--- config.mk ---
export PLATFORM = asap7
export DESIGN_NAME = keypad_encoder
export DESIGN_NICKNAME = d
export VERILOG_FILES = /design/src/rtl/keypad_encoder.sv
export SDC_FILE = /design/constraint.sdc
export NUM_CORES = 1
export LEC_CHECK = 0
export BUFFER_PORTS_ARGS = -buffer_cell BUFx2_ASAP7_75t_R
export CORE_MARGIN = 1
export CORE_UTILIZATION = 59
export CORNER = BC
export DETAILED_ROUTE_END_ITERATION = 8
export PLACE_DENSITY = 0.92
export SLEW_MARGIN = 20
export SYNTH_ARGS = -nofsm -noshare
export SYNTH_HDL_FRONTEND = slang
export SYNTH_SLANG_ARGS = --single-unit
--- constraint.sdc ---
# times in ps, capacitances in fF
create_clock -name clk_i -period 310 [get_ports clk_i]
set_input_delay 31 -clock clk_i [delete_from_list [all_inputs] [get_ports clk_i]]
set_output_delay 31 -clock clk_i [all_outputs]
set_load 10 [all_outputs]
--- src/rtl/keypad_encoder.sv ---
// keypad_encoder
//
// Producer side of the cooking timer's digit-load interface. Debounces ten
// one-hot keypad lines, encodes a stable single-key press into a BCD digit
// and issues one single-cycle load strobe per press. It stops loading once
// MAX_DIGITS digits have been entered, until the next clear.
//
// Ports:
//   clk_i          - clock, all state changes on the rising edge
//   clear_i        - synchronous active-high reset, overrides everything
//   en_i           - key entry permitted (low while cooking)
//   keypad_i       - raw key lines, bit i high = key i pressed
//   data_out_o     - BCD code of the last accepted key
//   load_o         - single-cycle strobe, data_out_o valid in the same cycle
//   digit_count_o  - number of loads since the last clear (saturating)
//   full_o         - digit_count_o == MAX_DIGITS

module keypad_encoder #(
    parameter int unsigned DEBOUNCE_CYCLES = 4,  // 1..255
    parameter int unsigned MAX_DIGITS      = 3   // 1..3
) (
    input  logic       clk_i,
    input  logic       clear_i,
    input  logic       en_i,
    input  logic [9:0] keypad_i,
    output logic [3:0] data_out_o,
    output logic       load_o,
    output logic [1:0] digit_count_o,
    output logic       full_o
);

    localparam logic [7:0] DbLimit  = DEBOUNCE_CYCLES[7:0];
    localparam logic [1:0] MaxCount = MAX_DIGITS[1:0];

    typedef enum logic [1:0] {
        StIdle,
        StDebounce,
        StWaitRelease
    } state_e;

    state_e     state_q;
    logic [9:0] pattern_q;
    logic [3:0] code_q;
    logic [7:0] cnt_q;
    logic [3:0] data_q;
    logic       load_q;
    logic [1:0] count_q;

    logic       key_valid;
    logic [3:0] key_code;
    logic [7:0] cnt_inc;

    // Exactly one line high; zero or several lines count as no key.
    assign key_valid = (keypad_i != '0) && ((keypad_i & (keypad_i - 10'd1)) == '0);
    assign cnt_inc   = cnt_q + 8'd1;

    // Only meaningful when key_valid, so a priority scan is enough.
    always_comb begin
        key_code = 4'd0;
        for (int i = 0; i < 10; i++) begin
            if (keypad_i[i]) begin
                key_code = 4'(i);
            end
        end
    end

    always_ff @(posedge clk_i) begin
        if (clear_i) begin
            state_q   <= StIdle;
            pattern_q <= '0;
            code_q    <= '0;
            cnt_q     <= '0;
            data_q    <= '0;
            load_q    <= 1'b0;
            count_q   <= '0;
        end else begin
            load_q <= 1'b0;
            case (state_q)
                StIdle: begin
                    if (en_i && key_valid) begin
                        pattern_q <= keypad_i;
                        code_q    <= key_code;
                        cnt_q     <= '0;
                        state_q   <= StDebounce;
                    end
                end
                StDebounce: begin
                    if (!en_i || (keypad_i != pattern_q)) begin
                        // Any bounce or loss of enable restarts the whole press.
                        cnt_q   <= '0;
                        state_q <= StIdle;
                    end else if (cnt_inc == DbLimit) begin
                        cnt_q   <= '0;
                        state_q <= StWaitRelease;
                        if (!full_o) begin
                            data_q  <= code_q;
                            load_q  <= 1'b1;
                            count_q <= count_q + 2'd1;
                        end
                    end else begin
                        cnt_q <= cnt_inc;
                    end
                end
                StWaitRelease: begin
                    // en_i ignored here; a bounce only restarts the release count.
                    if (keypad_i != '0) begin
                        cnt_q <= '0;
                    end else if (cnt_inc == DbLimit) begin
                        cnt_q   <= '0;
                        state_q <= StIdle;
                    end else begin
                        cnt_q <= cnt_inc;
                    end
                end
                default: begin
                    cnt_q   <= '0;
                    state_q <= StIdle;
                end
            endcase
        end
    end

    assign data_out_o    = data_q;
    assign load_o        = load_q;
    assign digit_count_o = count_q;
    assign full_o        = (count_q == MaxCount);

endmodule
# Yosys cells after proc, flatten, opt, wreduce, memory -nomap -nowiden
# Cells that the tools add are included.
# W data, S select, Z words.
# totals
output_inout_bits,8
mem_bits_ro,0
mem_count,0
register_bits,31
ramBits,0
latch_bits,0
wordCells,56
# op_classes
order_cmp,0
n_reduce_logical,11
n_mux,21
shifts,0
mul,0
n_addsub,3
div,0
n_eq_ne,9
bitwise,5
# op_table
cell,n
$mux W4,8
$mux W8,4
$pmux W8 S3,1
$and A10 B10 Y10,1
$logic_not A10 Y1,1
$mux W2,5
$ne A10 B10 Y1,1
$reduce_bool A10 Y1,1
$sub A10 B1 Y10 const B,1
$add A8 B1 Y8 const B,1
$eq A8 B3 Y1 const B,1
$reduce_and A4 Y1,2
$ne A2 B2 Y1 const B,3
$pmux W2 S3,1
$eq A2 B2 Y1 const B,2
$not A1 Y1,4
$reduce_or A4 Y1,1
$ne A3 B3 Y1 const B,1
$add A2 B1 Y2 const B,1
$eq A2 B1 Y1 const B,1
$logic_and A1 B1 Y1,2
$logic_not A2 Y1,1
$mux W1,2
$reduce_and A2 Y1,1
2 further kinds,2

# Depth between registers and ports, before layout
# Gate-level depths: netlist of run 1.
# depth
ltp_word,9
mapped_depth,9

# Worst setup path after synthesis of run 1
# No wires, ideal clock.
# synth_path
path_type,input-to-reg
start,input port keypad_i[5]
end,register code_q[3]
path_slack_ps,75.5
required_time_ps,299.9
stages,8
path_buffers,3
setup_ps,10.1
arrival_time_ps,224.4
path_cell_list,BUFx6f OR4x1 OR3x1 AO221x1 OR5x1 BUFx6f BUFx6f OA211x2
# synth_between
elab_chain_cells,6
elab_cells_between_ends,12
cone_classes,1 x add/sub; 5 x mux; 1 x bitwise; 5 x reduce/logical
# synth_rtl
item,line_no,text
"start, declared",25,"input logic [9:0] keypad_i,"
$sub A10 B1 Y10,54,assign key_valid = (keypad_i != '0) && ((keypad_i & (keypad_i - 10'd1)) == '0);
$and A10 B10 Y10,54,
$logic_not A10 Y1,54,
$logic_and A1 B1 Y1,54,
$logic_and A1 B1 Y1,80,if (en_i && key_valid) begin
$reduce_and A2 Y1 (no line),-,
"end signal, assigned",82,code_q <= key_code;
"end, declared",43,logic [3:0] code_q;
# Several ways; a longest one is shown, not always the timed one.
# A chain may end at the register's enable or synchronous reset.

# Worst setup path after layout of run 1
# layout_path
start,input port keypad_i[4]
end,register code_q[2]
# layout_between
elab_chain_cells,6
elab_cells_between_ends,13
cone_classes,1 x add/sub; 6 x mux; 1 x bitwise; 5 x reduce/logical
# layout_rtl
item,line_no
$sub A10 B1 Y10 or $mux W4 (tied branches),"54, 61"
$and A10 B10 Y10 or $mux W4 (tied branches),"54, 61"
$logic_not A10 Y1 or $mux W4 (tied branches),"54, 61"
$logic_and A1 B1 Y1 or $mux W4 (tied branches),"54, 61"
$logic_and A1 B1 Y1 or $mux W4 (tied branches),"80, 61"
$reduce_and A2 Y1 (no line) or $mux W4 (tied branches),-
# Several ways; a longest one is shown, not always the timed one.

==> impl_results.md, run 1 <==
* R2r setup slk at 99 ps
* CTS tree: done
* Leak at about 19 nW
* Worst-skew pair later-pin latency at roughly 37 ps
* Largest net degree at the start of global routing at 23
* Grt peak-use layer: M3
* Die Ht at 8.74 µm
* Fin Clk Skew at 2.61 ps
* WS Path Type: input port to register
* Routed Wire Length at 454 µm
* Peak Freq at 4560 MHz
* R2r endpoint: data_out_o[2]
* Comb pwr share at 9.5%
* Peak VDD IR at 0.00185 V
* Hold Buf Count CTS at 0
* Psw at 0.0706 mW
* Yosys top cell area share at 33.7%
* Overall routing resource usage at 7.76%
* M2 Wirelength at around 170 µm
* Post-DR vias/cell at 6.75
* Ys flop type: DFFHQNx1
* Slew at the pin closest to its max-slew limit at 96.8 ps
* Area of the mapped netlist at 26.8 µm²
* R2R cell count at 6
* Hold WC Path Type: input port to register
* Number of global-route vias before repair at 1758
* Reg power frac at 52.6%
* Global-route wire length before repair at just under 800 µm
* Setup violators final at 0
* Clk sink count at 31
* Grt total ovfl at 0
* Fin. max-slew vios at 0
* M3 global-route usage at between 10% and 20%
* Average wire per standard cell at 1.64 µm
* Final Net Count at approximately 240
* Critical Path Fanout Max at 17
* Critical path launch point: keypad_i[4]
* Syn Area/Cell at 0.128 µm²
* Place WS at 52.1 ps
* M2 Use GR at between 10% and 20%
* Minimum clock period after layout at 219 ps
* Sw Ratio at 24.7%
* Synth top area cells: DFFHQNx1, XOR2x2, OA211x2
* Max Cap Viol at 0
* M4 WL post-DR at approximately 38 µm
* Mapped Nets at 222
* Clock power share at 37.9%
* Worst setup path end: code_q[2]
* DRC viols at 0
* RSZ-0062 raised after global routing: false
* Num CTS Buffers at 5
* Reg2reg start: pattern_q[2]
* Power Density at 9620 nW/µm²
* Die X-Extent at 8.74 µm
* Drt initial violations at 33
* Final worst setup slack at 90.7 ps
* Rows at 24
* Clock slew at reported path FFs at 23 ps
* M3 wire len at between 200 and 250 µm
* Core area at 43.4 µm²
* Most frequent cells after synthesis: DFFHQNx1, INVx1, NAND2x1
* GR Util M4 at 2.90%
* Startpoint Class: input port
* DR vias at between 1500 and 2000
* Ys async rst share at 0%
* Antenna-violating nets left at 0
* I/O pins at 21
* Largest area contributor in the netlist: DFFHQNx1
* Drt pass-1 iters at 4
* Internal power at 0.215 mW
* N_diodes at 0
* Sequential share of the synthesized area at 33.7%
* Die ar. at roughly 76 µm²
* Setup TNS at 0 ps
* Yosys warns at 1
* P&R area growth vs syn at 10.7%
* Gp weighted congestion at ~0.5
* H-tree Lvls at 2
* Number of port buffers at 20
* Worst Path Arrival at 245 ps
* Detail Placement HPWL at 339 µm
* Postcts setup bufs at 0
* Worst slew margin at 69.7%
* Initial core utilization at about three fifths
* CTS resizes at 0
* CTS Root Cell: BUFx2
* Synthesis-stage register bit count at 31
* Final worst-path cycle share at 70.7%
* Fin. Hold Viols at 0
* Count leader, synth: DFFHQNx1
* Post-layout util at around 70%
* CP required at 336 ps
* Post-synth cell types at 30
* Post-synthesis instance total at roughly 210
* Fraction of layout cells with a size suffix above 1 at 36.7%
* Status: finished clean
* Max clock buf depth at 2
* Critical Path End Type: register
## worst max-delay path: stages
cell     delay (ps)
BUFx2            22
OR4x1            38
OR3x1            28
AO221x1          25
OR5x1            36
BUFx3            27
OR3x1            26
AOI21x1           9
## cell families after synthesis
group	synth area share (%)
compound gates	24.1
xor+xnor	7.77
buf+inv	7.17
flops	33.7
simple gates	27.3
## worst min-delay path by stage
stage,endpoint,startpoint,cells past startpoint
floorplan,digit_count_o[0],digit_count_o[1],1
global placement,digit_count_o[0],digit_count_o[1],1
detailed placement,digit_count_o[0],digit_count_o[1],1
CTS,code_q[2],clear_i,2
global route,code_q[2],clear_i,2
finish,code_q[2],clear_i,2
## stage by stage
| stage | cell area (µm²) | cells | hold slack, ps | power [mW] |
|---|---|---|---|---|
| after floorplan | 26.8 | 209 | 38.9 | 0.177 |
| after global placement | 28.9 | 269 | 40.3 | 0.183 |
| after detailed placement | 28.9 | 269 | 40.6 | 0.184 |
| after CTS | 29.7 | 277 | 14.3 | 0.286 |
| after global routing | 29.7 | 277 | 13.9 | 0.292 |
| final | 29.7 | 277 | 15.5 | 0.286 |
## layout by cell type, fill, tap and decap left out, types with 2 or more instances in the layout
master / instances
DFFHQNx1: 31
BUFx2: 25
INVx1: 22
NAND2x1: 17
OA211x2: 16
AO21x1: 13
XOR2x2: 12
NOR2x1: 11
OR3x1: 10
OR2x2: 9
AND3x1: 8
AND2x2: 7
OA21x2: 6
OR4x1: 5
AND5x1: 5
AOI21x1: 4
OAI21x1: 4
AO221x1: 3
AO32x1: 3
AOI211x1: 3
AND4x1: 2
NAND3x1: 2
BUFx3: 2
## cell type report
type	count	area [µm²]
flip-flops and latches	31	9.04
fillers	242	13.7
clock inverters	1	0.0729
well taps	48	1.40
inverters	22	0.962
multi-input cells	146	15.9
repair buffers	22	1.63
clock buffers	7	0.714
## power by group through the flow
stage	logic, mW	clock network (mW)	registers (mW)
after floorplan	0.0209	0	0.156
after global placement	0.0267	0	0.157
after detailed placement	0.0270	0	0.157
after CTS	0.0270	0.108	0.150
after global routing	0.0282	0.113	0.150
final	0.0270	0.108	0.150
## sequential cells by signal (all words and copies together) (netlist names)
register and cells:
cnt_q 8, state_q 2, pattern_q 10, data_out_o 4
code_q 4, digit_count_o 2, load_o 1
## routing by layer
layer,share of wire (%),up-vias
M5,2.6,0
M7,0,-
M2,37,1001
M1,-,774
M6,0,0
M3,51,83
M4,8.4,13
Power figures use the tool's default switching activity.
==> inputs of run 2 (changes only) <==
- CORE_UTILIZATION: 59 -> 53
- PLACE_DENSITY: 0.92 -> 0.88
- clock period: 310 -> 200 ps (I/O delays scaled with it)
==> run 2 against run 1 <==
Die area increased by 8.7%. Critical path depth decreased by 2. Final cell count increased by 15%. Highest routed layer unchanged. Wire length increased by 13%. Power increased by 60%. Largest cell class unchanged. Sequential cell count unchanged. Hold slack got worse by 10 ps. Combinational power increased by 97%. Clock skew increased by 0.79 ps. Register-to-register slack got worse by 95 ps.
==> impl_results.md, run 2 (synthesis results as in run 1) <==
* Die Ht at 9.11 µm (was 8.74 µm)
* Minimum clock period after layout at roughly 200 ps
* Number of port buffers at 20 (unchanged)
* Drt pass-1 iters at 3 (was 4)
* CP required at 232 ps (was 336 ps)
* HP Start: clear_i (unchanged)
* H-tree Lvls at 2 (unchanged)
* Startpoint Class: register (was input port)
* Critical Path End Type: register (unchanged)
* Fraction of layout cells with a size suffix above 1 at 46.2% (was 36.7%)
* Number of global-route vias before repair at 1964 (was 1758)
* Fin. max-slew vios at 0 (unchanged)
* Fin. Hold Viols at 0 (unchanged)
* Num CTS Buffers at 5 (unchanged)
* Worst Path Arrival at 227 ps (was 245 ps)
* Status: finished clean (unchanged)
* CTS tree: done (unchanged)
* R2r setup slk at 4 ps (was 99 ps)
* Overall routing resource usage at 8.24% (was 7.76%)
* Worst Hold Endpoint: code_q[2] (unchanged)
* DR vias at 2074 (was 1871)
* Routed Wire Length at 511 µm (was 454 µm)
* Average wire per standard cell at 1.61 µm (was 1.64 µm)
* Biggest regs: pattern_q x10, cnt_q x8 (unchanged)
* Max Cap Viol at 0 (unchanged)
* Max clock buf depth at 2 (unchanged)
* Drt initial violations at 21 (was 33)
* Fin Clk Skew at 3.40 ps (was 2.61 ps)
* Peak Freq at 5110 MHz
* Largest Register: pattern_q (unchanged)
* Final Net Count at 278 (was 241)
* Gp weighted congestion at 0.522 (was 0.512)
* DRC viols at 0 (unchanged)
* Most frequent cells in the layout: BUFx3, DFFHQNx1, BUFx2 (was DFFHQNx1, BUFx2, INVx1)
* Max FFs per register at 10 (unchanged)
* Peak VDD IR at 0.00332 V (was 0.00185 V)
* P&R area growth vs syn at 24.7% (was 10.7%)
* Worst-skew pair later-pin latency at 38 ps (was 37 ps)
* Post-layout util at 67.4% (was 68.4%)
* Die ar. at 83.1 µm² (was 76.4 µm²)
* CTS Root Cell: BUFx2 (unchanged)
* Post-DR vias/cell at 6.52 (was 6.75)
* Reg2reg start: pattern_q[6] (was pattern_q[2])
* R2R cell count at 6 (unchanged)
* Power Density at 13600 nW/µm² (was 9620 nW/µm²)
* Critical Path Fanout Max at 5 (was 17)
* Leak at 23.4 nW (was 18.5 nW)
* Hold Buf Count CTS at 0 (unchanged)
* I/O pins at 21 (unchanged)
* Worst Hold Depth at 2 (unchanged)
* Largest net degree at the start of global routing at 19 (was 23)
* Detail Placement HPWL at 399 µm (was 339 µm)
* Setup violators final at 0 (unchanged)
* Worst slew margin at 81.9% (was 69.7%)
* Fillers at 283 (was 242)
* Slew at the pin closest to its max-slew limit at 57.8 ps (was 96.8 ps)
* Global-route wire length before repair at 843 µm (was 770 µm)
* Clk sink count at 31 (unchanged)
* Antenna-violating nets left at 0 (unchanged)
* Final worst-path cycle share at 97.9%
* N_diodes at 0 (unchanged)
* Rows at 26 (was 24)
* Hold WC Path Type: input port to register (unchanged)
* Total power at 0.456 mW (was 0.286 mW)
* Final hold slack at 5.50 ps (was 15.5 ps)
* RSZ-0062 raised after global routing: false (unchanged)
* WS Path Type: register to register (was input port to register)
* R2r endpoint: cnt_q[5] (was data_out_o[2])
* Die X-Extent at 9.11 µm (was 8.74 µm)
* Clock slew at reported path FFs at 23 ps (about the same)
* Core area at 49.7 µm² (was 43.4 µm²)
* Initial core utilization at 54.0% (was 61.8%)
* Grt total ovfl at 0 (unchanged)
* Commonest non-fill, non-tap cell in the layout: BUFx3 (was DFFHQNx1)
[run 2: cell types whose count changed in the layout (fill, tap and decap cells not counted)]
cell,previous run,this run
NOR2x2,0,1
BUFx6f,0,3
NOR2x1,11,10
AND5x2,0,1
AND5x1,5,4
BUFx3,2,36
[run 2: area by class of cell]
cell class	count	area [µm²]	share of cell area, %
inverters	22	0.962	2.88
clock inverters	1	0.0729	0.218
repair buffers	59	5.04	15.1
multi-input cells	146	16.1	48.1
flip-flops and latches	31	9.04	27.0
well taps	52	1.52	4.53
clock buffers	7	0.714	2.14
[run 2: worst max-delay path: stages (launching register included)]
cell and delay [ps]:
DFFHQNx1 44, XOR2x2 29, AND5x1 31, AND5x2 33, OR2x2 20, AO21x1 14, OA211x2 18
[run 2: timing repair]
action                     CTS  global route
setup buffers                0             1
resized for setup            0             2
pin swaps                    5             6
setup endpoints to repair    1             1
[run 2: worst max-delay path by stage]
stage / cells after the start / to / from / slack, ps
floorplan: 8 / code_q[0] / keypad_i[5] / -19
finish: 6 / cnt_q[5] / pattern_q[6] / 4
detailed placement: 8 / pattern_q[3] / keypad_i[0] / -29
CTS: 7 / cnt_q[3] / pattern_q[2] / 0.4
global route: 6 / cnt_q[3] / pattern_q[6] / 1
global placement: 8 / pattern_q[3] / keypad_i[0] / -26
[run 2: routing by layer]
metal  wire length (µm)  vias up  GRT usage, %
M5                    9        0          2.20
M3                  264      101          17.4
M2                  190     1115          16.8
M6                    0        0             0
M7                    0        -             0
M1                    -      848             -
M4                   46       10          3.44
[run 2: through the flow]
step | setup WS [ps] | std cells | cell area, µm² | TNS [ps]
2_1_floorplan | -19.1 | 209 | 26.9 | -266
3_3_place_gp | -25.8 | 309 | 32.3 | -351
3_5_place_dp | -29.1 | 309 | 32.3 | -423
4_1_cts | 0.391 | 317 | 33.1 | 0
5_1_grt | 1.36 | 318 | 33.4 | 0
6_report | 4.18 | 318 | 33.4 | 0
[run 2: power breakdown]
group / internal (mW) / total [mW] / leakage [nW] / switching, mW
registers: 0.232 / 0.233 / 5.12 / 0.000381
logic: 0.0271 / 0.0532 / 17.7 / 0.0261
clock network: 0.0819 / 0.170 / 0.582 / 0.0881
